$ cat src/rtl/axi_lite_clint_slave.sv
// axi_lite_clint_slave
//   AXI-lite responder for a CLINT-style machine timer. It holds the 64-bit
//   mtime counter and the mtimecmp compare register, and can optionally hold
//   an msip software-interrupt bit. It drives the registered timer interrupt
//   (mtip) and the software interrupt (msip) toward the core.
//
//   Register map (decoded on addr[15:3]):
//     0x0000 msip      bit0 only (present only when CLINT_MSIP_EN is defined)
//     0x4000 mtimecmp  64-bit
//     0xBFF8 mtime     64-bit
//   Any other offset answers SLVERR: writes are dropped and reads return 0.
//
//   Build option: define CLINT_MSIP_EN to include the msip register. When it
//   is not defined, offset 0x0000 is unmapped and msip is tied to 0.
//
// Ports:
//   clk, rst               sole clock; synchronous active-high reset
//   s_aw*, s_w*, s_b*      AXI-lite write address / data / response channels
//   s_ar*, s_r*            AXI-lite read address / data channels
//   mtip                   timer interrupt pending (registered)
//   msip                   software interrupt pending
module axi_lite_clint_slave #(
  parameter int ADDR_WIDTH = 64,
  parameter int DATA_WIDTH = 64,
  parameter int TICK_DIV   = 1
) (
  input  logic                    clk,
  input  logic                    rst,
  input  logic [ADDR_WIDTH-1:0]   s_awaddr,
  input  logic                    s_awvalid,
  output logic                    s_awready,
  input  logic [DATA_WIDTH-1:0]   s_wdata,
  input  logic [DATA_WIDTH/8-1:0] s_wstrb,
  input  logic                    s_wvalid,
  output logic                    s_wready,
  output logic [1:0]              s_bresp,
  output logic                    s_bvalid,
  input  logic                    s_bready,
  input  logic [ADDR_WIDTH-1:0]   s_araddr,
  input  logic                    s_arvalid,
  output logic                    s_arready,
  output logic [DATA_WIDTH-1:0]   s_rdata,
  output logic [1:0]              s_rresp,
  output logic                    s_rvalid,
  input  logic                    s_rready,
  output logic                    mtip,
  output logic                    msip
);

  localparam logic [12:0] OFF_MTIMECMP = 13'h0800;
  localparam logic [12:0] OFF_MTIME    = 13'h17FF;
`ifdef CLINT_MSIP_EN
  localparam logic [12:0] OFF_MSIP     = 13'h0000;
`endif
  localparam logic [1:0]  RESP_OKAY    = 2'b00;
  localparam logic [1:0]  RESP_SLVERR  = 2'b10;
  localparam logic [15:0] TICK_LAST    = 16'(TICK_DIV - 1);

  typedef enum logic {W_IDLE, W_RESP} w_state_t;
  typedef enum logic {R_IDLE, R_DATA} r_state_t;

  w_state_t    w_state, w_state_next;
  r_state_t    r_state, r_state_next;

  logic        aw_captured, w_captured;
  logic [12:0] aw_addr_q;
  logic [63:0] w_data_q;
  logic [7:0]  w_strb_q;
  logic        aw_hs, w_hs, ar_hs, commit;
  logic [12:0] wr_addr;
  logic [63:0] wr_data;
  logic [7:0]  wr_strb;
  logic        sel_mtime, sel_mtimecmp, wr_mapped;
  logic [63:0] rd_value;
  logic        rd_mapped;
  logic [63:0] mtime, mtimecmp;
  logic [15:0] tick_cnt;
  logic        tick;
  logic        unused_addr_bits;

  assign unused_addr_bits = ^{s_awaddr[ADDR_WIDTH-1:16], s_awaddr[2:0],
                              s_araddr[ADDR_WIDTH-1:16], s_araddr[2:0]};

  function automatic logic [63:0] merge_bytes(input logic [63:0] old_val,
                                              input logic [63:0] new_val,
                                              input logic [7:0]  strb);
    logic [63:0] res;
    res = old_val;
    for (int i = 0; i < 8; i++) begin
      if (strb[i]) res[8*i +: 8] = new_val[8*i +: 8];
    end
    return res;
  endfunction

  // Handshakes are derived from registered state only, so the ready outputs
  // never loop back through the commit decision.
  assign aw_hs = (w_state == W_IDLE) && !aw_captured && s_awvalid;
  assign w_hs  = (w_state == W_IDLE) && !w_captured && s_wvalid;
  assign ar_hs = (r_state == R_IDLE) && s_arvalid;

  // The channel arriving this cycle is used directly, so the commit happens on
  // the edge of the later handshake rather than one cycle after it.
  assign wr_addr = aw_captured ? aw_addr_q : s_awaddr[15:3];
  assign wr_data = w_captured  ? w_data_q  : s_wdata;
  assign wr_strb = w_captured  ? w_strb_q  : s_wstrb;
  assign commit  = (w_state == W_IDLE) && (aw_captured || aw_hs) && (w_captured || w_hs);

  assign sel_mtime    = (wr_addr == OFF_MTIME);
  assign sel_mtimecmp = (wr_addr == OFF_MTIMECMP);
`ifdef CLINT_MSIP_EN
  assign wr_mapped = sel_mtime || sel_mtimecmp || (wr_addr == OFF_MSIP);
`else
  assign wr_mapped = sel_mtime || sel_mtimecmp;
`endif

  // Write FSM state register plus the latched AW/W beats.
  always_ff @(posedge clk) begin
    if (rst) begin
      w_state     <= W_IDLE;
      aw_captured <= 1'b0;
      w_captured  <= 1'b0;
      aw_addr_q   <= '0;
      w_data_q    <= '0;
      w_strb_q    <= '0;
      s_bresp     <= RESP_OKAY;
    end else begin
      w_state <= w_state_next;
      if (aw_hs) begin
        aw_captured <= 1'b1;
        aw_addr_q   <= s_awaddr[15:3];
      end
      if (w_hs) begin
        w_captured <= 1'b1;
        w_data_q   <= s_wdata;
        w_strb_q   <= s_wstrb;
      end
      if (commit) s_bresp <= wr_mapped ? RESP_OKAY : RESP_SLVERR;
      if (w_state == W_RESP && s_bready) begin
        aw_captured <= 1'b0;
        w_captured  <= 1'b0;
      end
    end
  end

  // Write FSM next state and channel outputs.
  always_comb begin
    w_state_next = w_state;
    s_awready    = 1'b0;
    s_wready     = 1'b0;
    s_bvalid     = 1'b0;
    case (w_state)
      W_IDLE: begin
        s_awready = !aw_captured;
        s_wready  = !w_captured;
        if (commit) w_state_next = W_RESP;
      end
      W_RESP: begin
        s_bvalid = 1'b1;
        if (s_bready) w_state_next = W_IDLE;
      end
      default: w_state_next = W_IDLE;
    endcase
  end

  // Read data mux from the current register contents.
  always_comb begin
    rd_value  = '0;
    rd_mapped = 1'b0;
    case (s_araddr[15:3])
      OFF_MTIMECMP: begin rd_value = mtimecmp; rd_mapped = 1'b1; end
      OFF_MTIME:    begin rd_value = mtime;    rd_mapped = 1'b1; end
`ifdef CLINT_MSIP_EN
      OFF_MSIP:     begin rd_value = {63'b0, msip}; rd_mapped = 1'b1; end
`endif
      default: ;
    endcase
  end

  // Read FSM state register; the response is captured on AR acceptance and
  // held until the master takes it.
  always_ff @(posedge clk) begin
    if (rst) begin
      r_state <= R_IDLE;
      s_rdata <= '0;
      s_rresp <= RESP_OKAY;
    end else begin
      r_state <= r_state_next;
      if (ar_hs) begin
        s_rdata <= rd_value;
        s_rresp <= rd_mapped ? RESP_OKAY : RESP_SLVERR;
      end
    end
  end

  // Read FSM next state and channel outputs.
  always_comb begin
    r_state_next = r_state;
    s_arready    = 1'b0;
    s_rvalid     = 1'b0;
    case (r_state)
      R_IDLE: begin
        s_arready = 1'b1;
        if (s_arvalid) r_state_next = R_DATA;
      end
      R_DATA: begin
        s_rvalid = 1'b1;
        if (s_rready) r_state_next = R_IDLE;
      end
      default: r_state_next = R_IDLE;
    endcase
  end

  assign tick = (tick_cnt == TICK_LAST);

  // Timer registers. A software mtime write with any strobe set replaces the
  // tick increment for that cycle; the tick counter keeps its own cadence.
  always_ff @(posedge clk) begin
    if (rst) begin
      tick_cnt <= '0;
      mtime    <= '0;
      mtimecmp <= '1;
      mtip     <= 1'b0;
    end else begin
      tick_cnt <= tick ? 16'd0 : tick_cnt + 16'd1;
      if (commit && sel_mtime && (wr_strb != 8'h00)) mtime <= merge_bytes(mtime, wr_data, wr_strb);
      else if (tick)                                  mtime <= mtime + 64'd1;
      if (commit && sel_mtimecmp) mtimecmp <= merge_bytes(mtimecmp, wr_data, wr_strb);
      mtip <= (mtime >= mtimecmp);
    end
  end

`ifdef CLINT_MSIP_EN
  logic msip_q;

  // Software interrupt bit; only byte 0 / bit 0 is meaningful.
  always_ff @(posedge clk) begin
    if (rst) begin
      msip_q <= 1'b0;
    end else if (commit && (wr_addr == OFF_MSIP) && wr_strb[0]) begin
      msip_q <= wr_data[0];
    end
  end

  assign msip = msip_q;
`else
  assign msip = 1'b0;
`endif

endmodule

$ cat config.mk
export PLATFORM = ihp-sg13g2
export DESIGN_NAME = axi_lite_clint_slave
export DESIGN_NICKNAME = d
export VERILOG_FILES = /design/src/rtl/axi_lite_clint_slave.sv
export SDC_FILE = /design/constraint.sdc
export NUM_CORES = 1
export LEC_CHECK = 0
export BUFFER_PORTS_ARGS = -buffer_cell sg13g2_buf_2
export CAP_MARGIN = 20
export CORE_UTILIZATION = 53
export DETAILED_ROUTE_END_ITERATION = 12
export PLACE_DENSITY = 0.79
export REMOVE_ABC_BUFFERS = 1
export SYNTH_ARGS = -nofsm -noshare
export SYNTH_HDL_FRONTEND = slang
export SYNTH_SLANG_ARGS = --single-unit
$ cat constraint.sdc
create_clock -name clk -period 1.59 [get_ports clk]
set_input_delay 0.318 -clock clk [delete_from_list [all_inputs] [get_ports clk]]
set_output_delay 0.318 -clock clk [all_outputs]
set_load 0.03 [all_outputs]
==> flow_summary.ini, run 1 <==
[detailed_routing]
metal2_length_mm = 41.3
initialDrtViolationCount = 1548
wirelength_mm = 80.0
wl_metal3_mm = 32.5
first_pass_iters = 5
viasPerCell = 6.21
antenna_left = 0
via_count = 18200
wl_metal4_mm = 6.21
drc_errors = 0
wl_per_cell_um = 27.3

[placement]
place.gp.congestion = 0.521
io_buffers = 176
hpwlAfterDp_mm = 61.4

[synthesis]
yosys_warnings = 1
ys_seq_area_share_pct = 45.1
synth_top_area_cell = dfrbpq_1
synth_flop_cell = dfrbpq_1
synth_top_area_share_pct = 45.1
syn_inst = 2191
synthDistinctLibCells = 38
avgSynthCellArea_sq_um = 14.9
synth_area_sq_mm = 0.0326
ys_seq_elements = 300
ys_top_cells_by_area = dfrbpq_1 (45%), a21oi_1 (6.4%), nand2_1 (5.6%)

[worst_setup_path]
worstReg2RegEnd = mtime[57]
reg2reg_slack_ps = -170
worstPathMaxFanout = 4
r2r_start = mtime[26]
worst_r2r_path_depth = 10
setup.worst_path.class = register to register
startpoint_type = register
crit_arrival_ps = 1940
worst_setup_path_end_kind = register
crit_required_ps = 1770

[finish]
multi_input_area_sq_mm = 0.0155
seq_area_sq_mm = 0.0147
fin_util_pct = 68.5
area_growth_pct = 27.8
num_antenna_cells = 0
final_layout_size_suffix_gt1_share_pct = 18.0
fin_nets = 3143
nFillCells = 2833

[clocking]
clockBufferDepth = 3
clock_latency_ps = 320
cts_inserted_buffers = 47
clockRootBuffer = buf_8
cts_tree = built
cts-htree-levels = 3
cts.clk_slew.worst_paths_ps = 30
clkSinkCount = 300

[pwr]
totalPowerFinal_mw = 18.3
p_leak_nw = 1480
ir_drop_mv = 9.60
p_per_area_mw_per_mm2 = 439

[sta]
report.final.slew_viol_count = 0
max_freq_ghz = 0.567
slew_headroom_pct = 86.1
worst_slew_pin_slew_ps = 348
clock_skew_ps = 14.2
setup_ws_ps = -173
rsz0062_at_grt = yes
fanout_violations = 0
fin_crit_sh_pct = 111
hold_violations = 0
setup_viol = 59
final.min_clock_period_ps = 1760

[floorplanning]
core_area_sq_mm = 0.0607
die_w_um = 283
n_tap_cell = 0
dieHeight_um = 283
initial_utilization_pct = 53.6
dieArea_sq_mm = 0.0800
pin_count = 282
num_rows = 65

[global_routing]
grtUsageTotal_pct = 12.5
antenna_found_initial = 0
grt_max_degree = 9
gr-total-overflow = 0
grt_pass1_vias = 17800
grt_pass1_wl_mm = 121

[run]
cap_viol_max_count = 0

[worst_hold_path]
hold_depth = 3
worstHoldEndpoint = w_data_q[56]
min_from = s_wdata[56]
hold_class = input port to register

[outcome]
failed_checks = negative setup slack
outcome = finished with violations
[worst max-delay path by stage]
stage                 start           end  slack (ps)  cells past startpoint
6_report          mtime[26]     mtime[57]        -170                     10
5_1_grt           mtime[13]     mtime[57]        -230                     12
4_1_cts         aw_captured     mtime[14]         -80                     11
3_5_place_dp    s_awaddr[5]     mtime[29]        -450                     13
3_3_place_gp   s_awaddr[10]     mtime[29]        -370                     13
2_1_floorplan    w_captured  mtimecmp[10]       -3180                      7
[synthesized netlist by cell type (all sizes together), types with 7 or more instances]
| cell type | count |
|---|---|
| nor2b | 53 |
| xor2 | 22 |
| nor3 | 118 |
| and2 | 29 |
| and4 | 8 |
| nand2 | 255 |
| xnor2 | 17 |
| nand3 | 29 |
| or2 | 14 |
| o21ai | 176 |
| nand4 | 33 |
| a221oi | 93 |
| dfrbpq | 300 |
| and3 | 7 |
| nor4 | 36 |
| or3 | 7 |
| inv | 59 |
| a21oi | 232 |
| mux2 | 77 |
| nand2b | 65 |
| a21o | 22 |
| nor2 | 215 |
| buf | 286 |
| a22oi | 27 |
[cell usage in the layout, fill, tap and decap left out, types with 19 or more instances in the layout]
cell type / count
nand4_1: 33
a22oi_1: 27
buf_16: 47
nand2_1: 235
inv_1: 58
xor2_1: 22
a21oi_1: 203
nor2_1: 196
nand3_1: 29
a21oi_2: 29
buf_4: 28
a21o_1: 21
nor2_2: 19
a221oi_1: 93
mux2_1: 76
nor2b_1: 48
nand2b_1: 63
tiehi: 300
buf_8: 67
buf_1: 317
nand2_2: 20
and2_1: 24
nor3_1: 100
dfrbpq_1: 298
nor4_1: 28
o21ai_1: 176
buf_2: 271
[per-stage QoR]
step	setup WS (ps)	instance area [sq um]	instances	TNS (ps)	hold slack (ps)
after global routing	-228	41600	2937	-12550	145
after detailed placement	-448	37900	2823	-29270	292
after floorplan	-3180	32300	2206	-563750	271
after CTS	-80.0	40800	2905	-1990	151
after global placement	-367	37900	2823	-23530	283
final	-173	41600	2937	-4260	183
[cells by family after synthesis]
kind of cell | synth area share [%]
buf+inv | 8.59
other cells | 0.0446
simple gates | 22.9
compound gates | 17.3
mux | 4.29
xor+xnor | 1.74
flops | 45.1
[flip-flops by register name, indices dropped and copies added, names as in the netlist, 8 cells and up]
name,flops
w_strb_q,8
w_data_q,64
mtime,64
s_rdata,64
mtimecmp,64
tick_cnt,16
aw_addr_q,13
[power by group]
part           switching [mW]  internal [mW]
clock                    2.29           4.06
combinational           0.929          0.563
sequential             0.0931           10.3
total                    3.32           14.9
[worst max-delay path, stage by stage, from the launching register on]
cell	delay (ps)
dfrbpq_1	210
nand4_1	230
nor3_1	190
nand4_1	180
buf_4	130
or3_1	160
buf_2	100
nor2_2	120
a21oi_2	90
nand2b_1	90
a221oi_1	130
[timing repair]
action / CTS / global route
gates cloned: 0 / 0
pin swaps: 75 / 84
hold buffers: 0 / 0
setup buffers: 36 / 33
gates resized for setup: 98 / 107
setup endpoints to repair: 128 / 138
[layer usage]
metal,up-vias,global-route usage [%],share of wire (%)
Metal2,8380,32.4,52
Metal5,-,0,0.15
Metal4,19,0.746,7.8
Metal1,8962,-,-
Metal3,865,18.6,41
[final cells by class]
type,instances,area share (%)
clock inverter,1,0.0262
clock buffer,49,4.87
timing repair buffer,681,16.5
multi-input combinational,1544,37.3
tie,303,5.28
inverter,59,0.776
sequential,300,35.3
Power figures use the tool's default switching activity.
==> run 2, diff against run 1 <==
Settings changed: RECOVER_POWER set to 25.
==> flow_summary.ini, run 2 (same netlist as run 1, synthesis figures left out) <==
[outcome]
outcome = finished with violations
failed_checks = negative setup slack

[finish]
final_cell_mix = buf_1 (376), tiehi (300), dfrbpq_1 (298)
nFillCells = 2868
stdcell_count = 2937
final_common_cell = buf_1
fin_nets = 3143
num_antenna_cells = 0
area_growth_pct = 27.5
fin_area_sq_mm = 0.0415
final_layout_size_suffix_gt1_share_pct = 16.0

[sta]
slew_headroom_pct = 86.7
worst_slew_pin_slew_ps = 332
hold_violations = 0
setup_viol = 60
clock_skew_ps = 18.4
final.min_clock_period_ps = 1760
report.final.slew_viol_count = 0
max_freq_ghz = 0.570
fin_crit_sh_pct = 110
fanout_violations = 0
setup_ws_ps = -166
rsz0062_at_grt = yes

[worst_setup_path]
crit_arrival_ps = 1940
startpoint_type = register
setup.worst_path.class = register to register
worst_setup_path_end_kind = register
crit_required_ps = 1770
worstPathMaxFanout = 4

[placement]
placed_cell_area_sq_mm = 0.0379
io_buffers = 176
dp_cells = 2823
hpwlAfterDp_mm = 61.4
place.gp.congestion = 0.521
dp_slack_ps = -448

[floorplanning]
core_area_sq_mm = 0.0607
dieArea_sq_mm = 0.0800
num_rows = 65
dieHeight_um = 283
die_w_um = 283
initial_utilization_pct = 53.6
pin_count = 282
n_tap_cell = 0

[pwr]
totalPowerFinal_mw = 18.2
p_per_area_mw_per_mm2 = 439
p_leak_nw = 1480
ir_drop_mv = 9.64

[detailed_routing]
drc_errors = 0
antenna_left = 0
wl_metal4_mm = 6.31
wl_per_cell_um = 27.2
wl_metal3_mm = 32.4
initialDrtViolationCount = 1439
metal2_length_mm = 41.1
viasPerCell = 6.20
via_count = 18200
wirelength_mm = 79.9
first_pass_iters = 5

[clocking]
clockBufferDepth = 3
clkSinkCount = 300
clockRootBuffer = buf_8
cts_inserted_buffers = 47
cts-htree-levels = 3
cts_tree = built
clock_latency_ps = 320
postCtsHoldBufs = 0
cts.clk_slew.worst_paths_ps = 30

[run]
cap_viol_max_count = 0

[global_routing]
antenna_found_initial = 0
gr-total-overflow = 0
grt_pass1_vias = 17800
grt_pass1_wl_mm = 121
grtUsageTotal_pct = 12.5
grt_max_degree = 9

[worst_hold_path]
hold_class = input port to register
## run 2: critical path: stages (launching register included)
cell	delay (ps)
dfrbpq_1	210
nand4_1	230
nor3_1	190
nand4_1	170
buf_4	130
or3_1	160
buf_2	100
nor2_2	120
a21oi_2	90
nand2b_1	90
a221oi_1	130
## run 2: timing repair
item	4_1_cts	5_1_grt
endpoints found under the hold margin	0	0
resized for setup	98	107
setup buffers	36	33
pin swaps	75	84
setup endpoints to repair	128	138
cloned	0	0
## run 2: area by class of cell
type,count,area [sq um],share of cell area (%)
tie cells,303,2200,5.30
clock buffers,49,2030,4.88
repair buffers,681,6740,16.2
multi-input cells,1544,15500,37.4
inverters,59,323,0.778
clock inverters,1,10.9,0.0262
flip-flops and latches,300,14700,35.4
## run 2: path summary, 6_finish.rpt
check | endpoint | slack [ps] | cells after the start | start
worst max register to register | mtime[57] | -170 | 10 | mtime[26]
worst min register to register | w_data_q[2] | 300 | 2 | w_data_q[2]
worst min-delay path | w_data_q[56] | 180 | 3 | s_wdata[56]
worst max-delay path | mtime[57] | -170 | 10 | mtime[26]
## run 2: metrics by stage
step	util, %	setup TNS, ps	hold WS (ps)
5_1_grt	68.4	-12550	145
2_1_floorplan	-	-563750	271
3_5_place_dp	62.5	-29270	292
4_1_cts	67.2	-1990	151
6_report	68.4	-4120	181
3_3_place_gp	62.5	-23530	283
## run 2: where the power goes
group / switching [mW] / total, mW / internal, mW
registers: 0.0915 / 10.4 / 10.3
logic: 0.932 / 1.48 / 0.544
clock network: 2.30 / 6.36 / 4.06
## run 2: routing by layer
metal | global-route usage [%] | part of all wire, % | up-vias
Metal4 | 0.746 | 7.9 | 13
Metal5 | 0 | 0.11 | -
Metal1 | - | - | 8965
Metal3 | 18.6 | 41 | 907
Metal2 | 32.4 | 51 | 8329
